==> config.mk <==
export PLATFORM = ihp-sg13g2
export DESIGN_NAME = udp_packer
export DESIGN_NICKNAME = d
export VERILOG_FILES = /design/src/rtl/udp_pkg.sv /design/src/rtl/udp_packer_ser.sv /design/src/rtl/udp_packer.sv
export SDC_FILE = /design/constraint.sdc
export NUM_CORES = 1
export LEC_CHECK = 0
export BUFFER_PORTS_ARGS = -buffer_cell sg13g2_buf_1
export CORE_UTILIZATION = 41
export DETAILED_ROUTE_END_ITERATION = 8
export GPL_TIMING_DRIVEN = 0
export PLACE_DENSITY_LB_ADDON = 0.1
export SETUP_SLACK_MARGIN = 0.05
export SKIP_CTS_REPAIR_TIMING = 1
export SLEW_MARGIN = 15
export SYNTH_ARGS = -nofsm -noshare
export SYNTH_HDL_FRONTEND = slang
export SYNTH_SLANG_ARGS = --single-unit
==> constraint.sdc <==
create_clock -name mii_tx_clk -period 1.65 [get_ports mii_tx_clk]
set_input_delay 0.495 -clock mii_tx_clk [delete_from_list [all_inputs] [get_ports mii_tx_clk]]
set_output_delay 0.495 -clock mii_tx_clk [all_outputs]
set_load 0.01 [all_outputs]
==> src/rtl/udp_pkg.sv <==
// udp_pkg: shared types and constants for the UDP packer.
// Contents: FSM state enum, UDP header payload struct, header sizes,
// payload limits and the header byte selector.
// Optional feature macro: UDP_MIN_PAD_EN (adds the PAD state).
package udp_pkg;

  localparam int unsigned UDP_HDR_NIBBLES = 16;
  localparam int unsigned UDP_HDR_BYTES   = 8;
  localparam int unsigned UDP_MIN_PAYLOAD = 18;
  localparam int unsigned UDP_MAX_PAYLOAD = 1472;
  localparam int unsigned LEN_W           = 12;
  localparam int unsigned PORT_W          = 16;
  localparam int unsigned NIB_CNT_W       = 13;

  typedef enum logic [2:0] {
    IDLE = 3'd0,
    HDR  = 3'd1,
    PAY  = 3'd2,
`ifdef UDP_MIN_PAD_EN
    PAD  = 3'd3,
`endif
    FIN  = 3'd4
  } state_e;

  typedef struct packed {
    logic [PORT_W-1:0] src_port;
    logic [PORT_W-1:0] dst_port;
    logic [15:0]       length;
    logic [15:0]       checksum;
  } udp_hdr_t;

  typedef logic [$clog2(UDP_HDR_BYTES)-1:0] hdr_idx_t;

  // Header byte at wire position idx; each field goes out MSB byte first.
  function automatic logic [7:0] hdr_byte(input hdr_idx_t idx, input udp_hdr_t h);
    hdr_byte = 8'h00;
    case (idx)
      3'd0:    hdr_byte = h.src_port[15:8];
      3'd1:    hdr_byte = h.src_port[7:0];
      3'd2:    hdr_byte = h.dst_port[15:8];
      3'd3:    hdr_byte = h.dst_port[7:0];
      3'd4:    hdr_byte = h.length[15:8];
      3'd5:    hdr_byte = h.length[7:0];
      3'd6:    hdr_byte = h.checksum[15:8];
      default: hdr_byte = h.checksum[7:0];
    endcase
  endfunction

endpackage

==> src/rtl/udp_packer_ser.sv <==
// udp_nibble_ser: splits the current byte into nibbles, low nibble first.
// Ports: mii_tx_clk, rst_n (async, active-low); i_clr clears the phase,
// i_adv steps to the next nibble, i_byte is the byte being sent,
// o_nib_c is the nibble for the current phase (combinational),
// o_phase_hi is 1 while the high nibble is due.
module udp_nibble_ser (
  input  logic       mii_tx_clk,
  input  logic       rst_n,
  input  logic       i_clr,
  input  logic       i_adv,
  input  logic [7:0] i_byte,
  output logic [3:0] o_nib_c,
  output logic       o_phase_hi
);

  logic r_phase_hi;

  // Phase flips on every accepted nibble, so a byte completes every second step.
  always_ff @(posedge mii_tx_clk or negedge rst_n) begin
    if (!rst_n)     r_phase_hi <= 1'b0;
    else if (i_clr) r_phase_hi <= 1'b0;
    else if (i_adv) r_phase_hi <= ~r_phase_hi;
  end

  assign o_nib_c    = r_phase_hi ? i_byte[7:4] : i_byte[3:0];
  assign o_phase_hi = r_phase_hi;

endmodule

==> src/rtl/udp_packer.sv <==
// udp_packer: builds a UDP datagram (8-byte header + payload) as a nibble
// stream for the IP stage, pulling payload bytes from a show-ahead FIFO.
// Ports: mii_tx_clk, rst_n (async, active-low); start/payload_len/src_port/
// dst_port request a datagram; pl_empty/pl_data/pl_rd = payload FIFO (pl_rd
// is combinational); tx_go_o/ip_data_len/nib_rq/nib_da = IP stage handshake;
// busy/done/len_err/underrun = status.
// Optional feature macro: UDP_MIN_PAD_EN pads short payloads to 18 bytes.
module udp_packer
  import udp_pkg::*;
(
  input  logic                 mii_tx_clk,
  input  logic                 rst_n,
  input  logic                 start,
  input  logic [LEN_W-1:0]     payload_len,
  input  logic [PORT_W-1:0]    src_port,
  input  logic [PORT_W-1:0]    dst_port,
  input  logic                 pl_empty,
  input  logic [7:0]           pl_data,
  output logic                 pl_rd,
  output logic                 tx_go_o,
  output logic [LEN_W-1:0]     ip_data_len,
  input  logic                 nib_rq,
  output logic [3:0]           nib_da,
  output logic                 busy,
  output logic                 done,
  output logic                 len_err,
  output logic                 underrun
);

  state_e                r_state;
  state_e                w_next;
  logic [PORT_W-1:0]     r_src;
  logic [PORT_W-1:0]     r_dst;
  logic [LEN_W-1:0]      r_len;
  logic [3:0]            r_hdr_nib;
  logic [NIB_CNT_W-1:0]  r_nib_cnt;
  udp_hdr_t              w_hdr;
  logic                  w_accept;
  logic                  w_reject;
  logic                  w_stream;
  logic                  w_adv;
  logic                  w_pl_rd;
  logic [7:0]            w_byte;
  logic [3:0]            w_nib;
  logic                  w_phase_hi;
  logic                  w_pad_need;
  logic [NIB_CNT_W-1:0]  w_pad_nibs;
  logic [LEN_W-1:0]      w_ip_len;

  assign w_hdr = '{src_port: r_src, dst_port: r_dst,
                   length: 16'(r_len) + 16'd8, checksum: 16'h0000};

`ifdef UDP_MIN_PAD_EN
  // Pad length is only meaningful while r_len is below the minimum.
  assign w_pad_need = (r_len < LEN_W'(UDP_MIN_PAYLOAD));
  assign w_pad_nibs = {1'b0, LEN_W'(UDP_MIN_PAYLOAD) - r_len} << 1;
  assign w_ip_len   = (payload_len < LEN_W'(UDP_MIN_PAYLOAD))
                      ? LEN_W'(UDP_MIN_PAYLOAD + UDP_HDR_BYTES)
                      : LEN_W'(payload_len + LEN_W'(UDP_HDR_BYTES));
`else
  assign w_pad_need = 1'b0;
  assign w_pad_nibs = '0;
  assign w_ip_len   = LEN_W'(payload_len + LEN_W'(UDP_HDR_BYTES));
`endif

  // State register.
  always_ff @(posedge mii_tx_clk or negedge rst_n) begin
    if (!rst_n) r_state <= IDLE;
    else        r_state <= w_next;
  end

  // Next-state logic.
  always_comb begin
    w_next = r_state;
    unique case (r_state)
      IDLE: if (w_accept) w_next = HDR;
      HDR: begin
        if (w_adv && (r_hdr_nib == 4'(UDP_HDR_NIBBLES - 1))) begin
          if (r_len != '0) w_next = PAY;
`ifdef UDP_MIN_PAD_EN
          else             w_next = PAD;
`else
          else             w_next = FIN;
`endif
        end
      end
      PAY: begin
`ifdef UDP_MIN_PAD_EN
        if (w_adv && (r_nib_cnt == 13'd1)) w_next = w_pad_need ? PAD : FIN;
`else
        if (w_adv && (r_nib_cnt == 13'd1)) w_next = FIN;
`endif
      end
`ifdef UDP_MIN_PAD_EN
      PAD: if (w_adv && (r_nib_cnt == 13'd1)) w_next = FIN;
`endif
      FIN:     w_next = IDLE;
      default: w_next = IDLE;
    endcase
  end

  // Per-state combinational outputs: accept/reject, byte source, FIFO pop.
  always_comb begin
    w_accept = 1'b0;
    w_reject = 1'b0;
    w_stream = 1'b0;
    w_byte   = 8'h00;
    w_pl_rd  = 1'b0;
    unique case (r_state)
      IDLE: begin
        w_reject = start && (payload_len > LEN_W'(UDP_MAX_PAYLOAD));
        w_accept = start && !w_reject;
      end
      HDR: begin
        w_stream = 1'b1;
        w_byte   = hdr_byte(r_hdr_nib[3:1], w_hdr);
      end
      PAY: begin
        // An empty FIFO sends a zero byte and leaves the FIFO untouched.
        w_stream = 1'b1;
        w_byte   = pl_empty ? 8'h00 : pl_data;
        w_pl_rd  = nib_rq && w_phase_hi && !pl_empty;
      end
`ifdef UDP_MIN_PAD_EN
      PAD: w_stream = 1'b1;
`endif
      default: ;
    endcase
  end

  assign w_adv = w_stream && nib_rq;
  assign pl_rd = w_pl_rd;

  udp_nibble_ser u_ser (
    .mii_tx_clk (mii_tx_clk),
    .rst_n      (rst_n),
    .i_clr      (w_accept),
    .i_adv      (w_adv),
    .i_byte     (w_byte),
    .o_nib_c    (w_nib),
    .o_phase_hi (w_phase_hi)
  );

  // Registered outputs and datapath.
  always_ff @(posedge mii_tx_clk or negedge rst_n) begin
    if (!rst_n) begin
      r_src       <= '0;
      r_dst       <= '0;
      r_len       <= '0;
      r_hdr_nib   <= '0;
      r_nib_cnt   <= '0;
      tx_go_o     <= 1'b0;
      ip_data_len <= '0;
      nib_da      <= '0;
      busy        <= 1'b0;
      done        <= 1'b0;
      len_err     <= 1'b0;
      underrun    <= 1'b0;
    end else begin
      tx_go_o <= w_accept;
      len_err <= w_reject;
      done    <= (w_next == FIN);
      busy    <= (w_next != IDLE);
      if (w_accept) begin
        r_src       <= src_port;
        r_dst       <= dst_port;
        r_len       <= payload_len;
        r_hdr_nib   <= '0;
        r_nib_cnt   <= {payload_len, 1'b0};
        ip_data_len <= w_ip_len;
        underrun    <= 1'b0;
      end
      // nib_da holds while nib_rq is low; it returns to zero once FIN is left.
      if (w_adv) begin
        nib_da <= w_nib;
        if (r_state == HDR) r_hdr_nib <= r_hdr_nib + 4'd1;
        else                r_nib_cnt <= r_nib_cnt - 13'd1;
      end else if ((r_state == IDLE) || (r_state == FIN)) begin
        nib_da <= '0;
      end
      if (w_adv && (r_state == PAY) && pl_empty) underrun <= 1'b1;
`ifdef UDP_MIN_PAD_EN
      if ((w_next == PAD) && (r_state != PAD)) r_nib_cnt <= w_pad_nibs;
`endif
    end
  end

endmodule
==> out/summary.txt, run 1 <==
Arrival @ worst endpoint - 1.75 ns
TritonCTS clock tree - done
Routability Congestion - 0.511
WL Metal3 - 8560 um
Drt first pass iters - 4
Initial Util - 42.4%
Chip height - 175 um
Violated checks - max-fanout violations
Final global-route overflow total - 0
CP max stage delay - 0.20 ns
Required @ worst endpoint - 1.83 ns
Layout Utilization - 51.2%
Port Buffer Count - 75
Worst setup SP type - input pin
Fmax - 637 MHz
Pwr per Cell Area - 563 nW/um2
Via-per-instance ratio - 6.18
First-pass GRT wire length - 27200 um
Post-synth top area share - 49.8%
Synthesized area per cell - 18.5 um2
WL/cell - 30.5 um
Non-filler cells, final - 575
Main area contributors after synthesis - dfrbpq_1, mux2_1, o21ai_1
Post-route ant nets - 0
Fill count - 1099
Hold Crit Class - reg -> reg
Clk_skew - 0.00918 ns
Core Area - 19000 um2
Number of buffers created by CTS - 17
Netlist cell types - 35
# rows - 36
Cells after Synth - 436
Final hold violation count - 0
Max-cap violations - 0
Worst-Skew Late Latency - 0.30 ns
Crit-path cells - buf_1 > nor4_2 > a21oi_1 > or4_1 > buf_4 > inv_8 > buf_16 > buf_8 > buf_16 > buf_4 > mux2_1
Final period util - 95.2%
DRC violation count after routing - 0
Post-synthesis xor/xnor area fraction - 2.88%
Number of H-tree levels - 4
Final setup TNS - 0 ns
Placed cells - 541
Wire length on Metal2 - 8610 um
# setup viols final - 0
Slowest CP cell - or4_1
Post-synthesis sequential area ratio - 49.8%
Die ar. - 30700 um2
Top Ports - 79
Crit Path Class - in -> reg
Nets - 620
Synthesis warning total - 1
CTS root buf - buf_8
# diodes - 0
Count leader, synth - dfrbpq_1
Fin. max-slew vios - 0
Area delta synth->final - 20.6%
Main synth FF type - dfrbpq_1
Crit-path max FO - 8
Mapped cell area - 8070 um2
Tapcell count - 0
Vias - 3554
Clock-pin slew on the worst setup and hold paths - 0.03 ns
Post-synth top cells - dfrbpq_1, o21ai_1, mux2_1
Synth area leader - dfrbpq_1
RSZ-0062 raised after global routing - yes
Rel. slew slack - 88.6%
Dpl hpwl - 13900 um
Post-synthesis mux area share - 11.3%
Antenna violations before repair - 0
Max-fanout violation count - 1
Total Routing Usage GR - 7.98%
Initial drt markers - 163
Width of the die - 175 um
Leakage - 642 nW
Detailed Route WL - 17500 um
VDD IR max - 12.5 mV
Worst slew pin tran - 0.287 ns
Synth Register Bits - 82
Crit path time final - 1.57 ns
Share of layout cells above drive strength 1 - 11.0%
Combinational family with the most area after synthesis - simple AND/OR/NAND/NOR gates
Vias in the first global route - 3824
Simple-gate portion of the synthesized area - 15.6%
Pin count of the biggest net entering global routing - 17
Max Buffers Root-to-Sink - 2
CP Capture Type - flop
CP Buf/Inv Count - 7
Compound-Gate Fraction of Synth Area - 11.6%
Sink Count - 82
Metal4 wire len - 346 um
Mapped Nets - 493
Family with the most delay on the worst path - buffers and inverters
Status - complete, but fails checks
## placed cells by master, fill, tap and decap left out, drive strengths merged
cell	instances
buf	160
dfrbpq	82
o21ai	49
mux2	48
nand2	41
inv	35
nor2	25
a21oi	21
nand3	15
xnor2	14
a221oi	11
nor4	10
nor3	9
nor2b	9
nand4	8
and2	7
a22oi	7
or2	6
nand2b	6
a21o	5
or4	2
xor2	2
and3	1
and4	1
mux4	1
## where the power goes
group	internal (mW)	switching [mW]	total [mW]
Sequential	2.82	0.0570	2.87
Clock	1.48	0.676	2.15
Combinational	0.192	0.257	0.449
## through the flow
stage	cell area (um2)	power [mW]	setup slack [ns]	hold slack, ns
2_1_floorplan	8070	3.16	0.131	0.270
3_5_place_dp	8830	3.34	-0.671	0.263
3_3_place_gp	8610	3.34	-1.12	0.263
4_1_cts	9650	5.51	-0.399	0.271
5_1_grt	9730	5.67	0.00222	0.294
6_report	9730	5.48	0.0799	0.267
## path summary, 6_finish.rpt
| kind | from | to | slack, ns | cells past startpoint |
|---|---|---|---|---|
| min reg2reg | ip_data_len[11] | ip_data_len[11] | 0.27 | 1 |
| min in group asynchronous | rst_n | r_src[6] | 0.67 | 3 |
| max reg2reg | r_state[0] | r_src[1] | 0.11 | 11 |
| max in group asynchronous | rst_n | r_hdr_nib[1] | 0.37 | 5 |
| min | ip_data_len[11] | ip_data_len[11] | 0.27 | 1 |
| max | payload_len[5] | r_src[1] | 0.08 | 11 |
## kinds of logic (layout without fill, tap and decap cells)
family                 after synthesis  count (layout)
AO/OA/AOI/OAI                       93              93
XOR/XNOR                            16              16
buffers and inverters               56             195
flip-flops                          82              82
multiplexers                        49              49
AND/OR/NAND/NOR                    140             140
## final cells by class
type                    instances  area (um2)  share of cell area, %
flip-flops and latches         82        4020                   41.3
clock buffers                  17         749                   7.70
multi-input cells             298        3330                   34.3
plain buffers                  35         588                   6.04
clock inverters                14        76.2                  0.783
inverters                      21         131                   1.34
repair buffers                108         835                   8.58
## flip-flops by register name (all words and copies together), names as in the netlist, 2 cells and up
name         flops
r_dst           16
r_src           16
r_nib_cnt       13
ip_data_len     12
r_len            9
nib_da           4
r_hdr_nib        4
r_state          2
## layer usage
layer	share of wire (%)	global-route usage, %
Metal2	49	18.7
Metal3	49	13.7
Metal4	2.0	0
Metal5	0	0
Power figures use the tool's default switching activity.
==> run 2, diff against run 1 <==
CORE_UTILIZATION = 55   (was 41)
==> run 2 against run 1 <==
Net effect: the run still ends with max-fanout violations unresolved; register-to-register slack improved by 0.03 ns; maximum frequency is 1.5% higher; critical path depth stayed put; total power shrank 16%; worst setup slack gained 0.024 ns; clock-buffer cell count stayed put; largest cell class unchanged; largest power group unchanged; flip-flop and latch count unchanged; wire length decreased by 6.5%; first-iteration DRC count down 8.6%; cell area is 3.7% lower; sequential share of layout area increased by 1.6 points.
==> out/summary.txt, run 2 (synthesis results as in run 1) <==
Status - complete, but fails checks
Violated checks - max-fanout violations
Slowest CP cell - or4_1
Hold Path Stages - 1 (unchanged)
Crit path time final - 1.55 ns (-0.0237 ns)
Worst-Skew Late Latency - 0.34 ns (+0.04 ns)
Wire length on Metal2 - 8610 um (about the same)
First-pass GRT wire length - 25800 um (-5.1%)
R2R Setup Slk - 0.14 ns (+0.03 ns)
Top Ports - 79 (unchanged)
TritonCTS clock tree - done
Tapcell count - 0 (unchanged)
Routability Congestion - 0.514 (+0.55%)
WL/cell - 28.5 um (-6.3%)
Worst setup SP type - input pin
Crit-path max FO - 8 (unchanged)
Hold Crit Class - reg -> reg
Die ar. - 24400 um2 (-21%)
Max Buffers Root-to-Sink - 2 (unchanged)
Commonest non-fill, non-tap cell in the layout - buf_1
Via-per-instance ratio - 6.20 (+0.32%)
Antenna violations before repair - 0 (unchanged)
CP max stage delay - 0.20 ns (about the same)
Required @ worst endpoint - 1.87 ns (+0.04 ns)
Clock-pin slew on the worst setup and hold paths - 0.03 ns (about the same)
Chip height - 156 um (-11%)
Fmax - 647 MHz (+1.5%)
Core Area - 14100 um2 (-26%)
Max-cap violations - 0 (unchanged)
Total Routing Usage GR - 9.45% (+1.5 points)
Vias - 3559 (+0.14%)
Detailed Route WL - 16400 um (-6.5%)
Initial drt markers - 149 (-8.6%)
Area delta synth->final - 16.1%
Final hold violation count - 0 (unchanged)
Clk_skew - 0.00666 ns (-0.00252 ns)
Crit Path Class - in -> reg
Final period util - 93.7% (-1.4 points)
Reg-to-Reg Start - done
Capture point of the worst reg-to-reg path - r_src[1]
Hold path start - ip_data_len[11]
Most frequent cells in the layout - buf_1, dfrbpq_1, o21ai_1
Final global-route overflow total - 0 (unchanged)
Layout Utilization - 66.3% (+15 points)
Post-route ant nets - 0 (unchanged)
RSZ-0062 raised after global routing - no
DRC violation count after routing - 0 (unchanged)
Vias in the first global route - 3741 (-2.2%)
Width of the die - 156 um (-11%)
# rows - 31 (-14%)
Largest regs - r_dst x16, r_src x16, r_nib_cnt x13
Port Buffer Count - 75 (unchanged)
Share of layout cells above drive strength 1 - 11.0% (+0.019 points)
Metal4 wire len - 354 um (+2.3%)
Nets - 619 (-0.16%)
End point of the worst hold path - ip_data_len[11]
CP Buf/Inv Count - 7 (unchanged)
Pwr per Cell Area - 493 nW/um2 (-12%)
Sink Count - 82 (unchanged)
Worst slew pin tran - 0.285 ns (-0.00151 ns)
Crit-path cells - buf_1 > nor4_2 > a21oi_1 > or4_1 > buf_4 > inv_8 > buf_16 > buf_8 > buf_16 > buf_4 > mux2_1
Pin count of the biggest net entering global routing - 17 (unchanged)
Top layer used by detailed routing - Metal4
Arrival @ worst endpoint - 1.76 ns (about the same)
Worst Reg-to-Reg Cells - 10 (-1)
Initial Util - 57.1% (+15 points)
CP Capture Type - flop
Family with the most delay on the worst path - buffers and inverters
Rel. slew slack - 88.6% (about the same)
Drt first pass iters - 4 (unchanged)
Number of buffers created by CTS - 17 (unchanged)
Total Power - 4.62 mW (-16%)
Max-fanout violation count - 1 (unchanged)
Dpl hpwl - 13200 um (-5.2%)
WL Metal3 - 7410 um (-13%)
# diodes - 0 (unchanged)
# setup viols final - 0 (unchanged)
CTS root buf - buf_4
Fin. max-slew vios - 0 (unchanged)
Leakage - 352 nW (-45%)
Number of H-tree levels - 4 (unchanged)
VDD IR max - 7.08 mV (-43%)
run 2: cell count changes in the layout (fill, tap and decap cells not counted):
cell / before / now
buf_2: 15 / 14
buf_1: 110 / 111
buf_16: 21 / 5
dfrbpq_1: 81 / 80
nor3_2: 0 / 1
dfrbpq_2: 1 / 2
nor3_1: 9 / 8
buf_8: 9 / 24
run 2: worst max path at each step:
| stage | cells past startpoint | end | from |
|---|---|---|---|
| global placement | 1 | ip_data_len[11] | rst_n |
| detailed placement | 11 | r_src[1] | payload_len[5] |
| CTS | 10 | r_src[1] | done |
| floorplan | 9 | r_dst[10] | payload_len[4] |
| global route | 10 | r_src[1] | done |
| finish | 11 | r_src[1] | payload_len[5] |
run 2: through the flow:
step	hold WS [ns]	instances	setup WS [ns]	instance area, um2	TNS [ns]
global placement	0.262	511	-1.02	8610	-81.01
global route	0.284	574	0.0406	9370	0
detailed placement	0.265	541	-0.679	8830	-19.76
floorplan	0.270	436	0.131	8070	0
CTS	0.275	572	-0.377	9300	-6.32
finish	0.269	574	0.104	9370	0
run 2: layout make-up:
type / count / area (um2)
inverter: 21 / 131
fill: 710 / 4750
buffer: 35 / 590
clock buffer: 17 / 392
timing repair buffer: 107 / 816
sequential: 82 / 4020
multi-input combinational: 298 / 3340
clock inverter: 14 / 76.2
run 2: per-layer routing:
layer	up-vias	global-route usage, %
Metal5	-	0
Metal3	73	15.4
Metal4	0	0.262
Metal2	1630	22.9
Metal1	1856	-
run 2: where the power goes:
part           internal [mW]  switching, mW  total (mW)
logic                  0.193          0.253       0.446
clock network          0.757          0.546        1.30
registers               2.81         0.0543        2.87
==> run 3, diff against run 2 <==
CORE_UTILIZATION = 45   (was 55)
==> run 3 against run 2 <==
Net effect: the run still ends with max-fanout violations unresolved; clock skew is 0.0024 ns lower; global-route usage is 1.3 points lower; flip-flop and latch count stayed put; hold slack hardly changed; maximum frequency is 0.91% higher; core utilization is 13 points lower; sequential share of layout area hardly changed; cell area hardly changed; via count hardly changed.
==> out/summary.txt, run 3 (synthesis results as in run 1) <==
Status - complete, but fails checks
Violated checks - max-fanout violations
Nets - 619 (unchanged)
Final setup TNS - 0 ns (unchanged)
Post-route ant nets - 0 (unchanged)
Slowest CP cell - or4_1
Crit-path max FO - 8 (unchanged)
Worst-Skew Late Latency - 0.34 ns (about the same)
WL/cell - 29.0 um (+1.8%)
Commonest non-fill, non-tap cell in the layout - buf_1
Clk_skew - 0.00429 ns (-0.00237 ns)
Arrival @ worst endpoint - 1.75 ns (about the same)
TritonCTS clock tree - done
Port Buffer Count - 75 (unchanged)
Drt first pass iters - 5 (+1)
DRC violation count after routing - 0 (unchanged)
Dpl hpwl - 13300 um (+0.34%)
Chip height - 169 um (+8.2%)
# setup viols final - 0 (unchanged)
Pwr per Cell Area - 493 nW/um2 (about the same)
Initial drt markers - 201 (+35%)
First-pass GRT wire length - 25700 um (about the same)
Worst setup SP type - input pin
Final global-route overflow total - 0 (unchanged)
# diodes - 0 (unchanged)
Initial Util - 45.7% (-11 points)
Max Buffers Root-to-Sink - 2 (unchanged)
Max-fanout violation count - 1 (unchanged)
Most frequent cells in the layout - buf_1, dfrbpq_1, o21ai_1
Clk pwr share - 28.2% (about the same)
Rel. slew slack - 89.5% (+0.90 points)
Critical Path Source - payload_len[5]
Combinational Power Share - 9.8% (about the same)
Fmax - 653 MHz (+0.91%)
Crit Path Class - in -> reg
Final instance area - 9370 um2 (about the same)
Worst slew pin tran - 0.263 ns (-0.0226 ns)
Detailed Route WL - 16700 um (+1.8%)
Psw - 856 uW (+0.36%)
DP Area - 8830 um2 (unchanged)
Max-cap violations - 0 (unchanged)
Crit path time final - 1.53 ns (-0.0140 ns)
Crit-path cells - buf_1 > nor4_2 > a21oi_1 > or4_1 > buf_4 > inv_8 > buf_16 > buf_8 > buf_16 > buf_4 > mux2_1
Leakage - 576 nW (+64%)
Fin. max-slew vios - 0 (unchanged)
Top Ports - 79 (unchanged)
Width of the die - 169 um (+8.2%)
CP max stage delay - 0.20 ns (about the same)
Largest regs - r_dst x16, r_src x16, r_nib_cnt x13
Routability Congestion - 0.483 (-6.0%)
Required @ worst endpoint - 1.87 ns (about the same)
Antenna violations before repair - 0 (unchanged)
Internal power - 3.77 mW (about the same)
Final period util - 92.9% (-0.85 points)
Number of buffers created by CTS - 17 (unchanged)
RSZ-0062 raised after global routing - no
CTS root buf - buf_4
Via-per-instance ratio - 6.21 (about the same)
Reg power frac - 62.1% (about the same)
Pin count of the biggest net entering global routing - 17 (unchanged)
Number of H-tree levels - 4 (unchanged)
Clock-pin slew on the worst setup and hold paths - 0.03 ns (about the same)
CP Capture Type - flop
VDD IR max - 5.24 mV (-26%)
Reg-to-Reg Start - done
# rows - 35 (+13%)
Vias - 3562 (+0.084%)
Vias in the first global route - 3715 (-0.70%)
Total Routing Usage GR - 8.15% (-1.3 points)
Area delta synth->final - 16.2% (about the same)
Hold Crit Class - reg -> reg
Sink Count - 82 (unchanged)
Die ar. - 28500 um2 (+17%)
Share of layout cells above drive strength 1 - 11.1% (+0.17 points)
Tapcell count - 0 (unchanged)
Fill count - 988 (+39%)
Final hold violation count - 0 (unchanged)
Hold path start - ip_data_len[11]
Core Area - 17700 um2 (+25%)
Net Sw Frac - 18.5% (+0.043 points)
## run 3: cell count changes in the layout (fill, tap and decap cells not counted)
cell / delta
buf_1: -1
buf_2: +1
inv_2: -1
inv_4: +1
## run 3: metrics by stage
step / worst slack (ns) / power [mW] / hold WS [ns] / instances / utilization (%)
floorplan: 0.131 / 3.16 / 0.270 / 436 / -
global placement: -1.10 / 3.33 / 0.263 / 511 / 48.8
detailed placement: -0.672 / 3.34 / 0.265 / 541 / 50.0
CTS: -0.393 / 4.64 / 0.275 / 572 / 52.7
global route: 0.0586 / 4.80 / 0.287 / 574 / 53.1
finish: 0.118 / 4.62 / 0.269 / 574 / 53.1
## run 3: critical path, delay by kind of cell
kind                   cells  cell delay (ns)
buffers and inverters      7             0.62
AOI/OAI and AO/OA          1             0.10
and+or+nand+nor            2             0.37
muxes                      1             0.17
## run 3: path summary, 6_finish.rpt
kind	to	slack, ns	cells past startpoint
worst min-delay path	ip_data_len[11]	0.27	1
min in group asynchronous	r_src[4]	0.54	2
worst max-delay path	r_src[0]	0.12	11
worst max register to register	r_src[0]	0.13	11
worst min register to register	ip_data_len[11]	0.27	1
max in group asynchronous	ip_data_len[5]	0.52	4
## run 3: final cells by class
class | count | area, um2 | share of cell area, %
clock buffers | 17 | 392 | 4.18
inverters | 21 | 134 | 1.43
flip-flops and latches | 82 | 4020 | 42.9
plain buffers | 35 | 590 | 6.29
multi-input cells | 298 | 3340 | 35.6
clock inverters | 14 | 76.2 | 0.813
repair buffers | 107 | 818 | 8.73
## run 3: layer usage
layer | share of wire (%) | routed length [um] | global-route usage [%] | vias to the layer above
Metal1 | - | - | - | 1859
Metal2 | 51 | 8440 | 19.4 | 1649
Metal3 | 47 | 7890 | 13.8 | 54
Metal4 | 2.0 | 341 | 0 | 0
Metal5 | 0 | 0 | 0 | -
## run 3: power by group through the flow
stage	registers (mW)	logic, mW	clock network (mW)
final	2.87	0.451	1.30
after CTS	2.87	0.442	1.33
after detailed placement	2.90	0.439	0
after global routing	2.88	0.503	1.42
after global placement	2.91	0.422	0
after floorplan	2.89	0.265	0
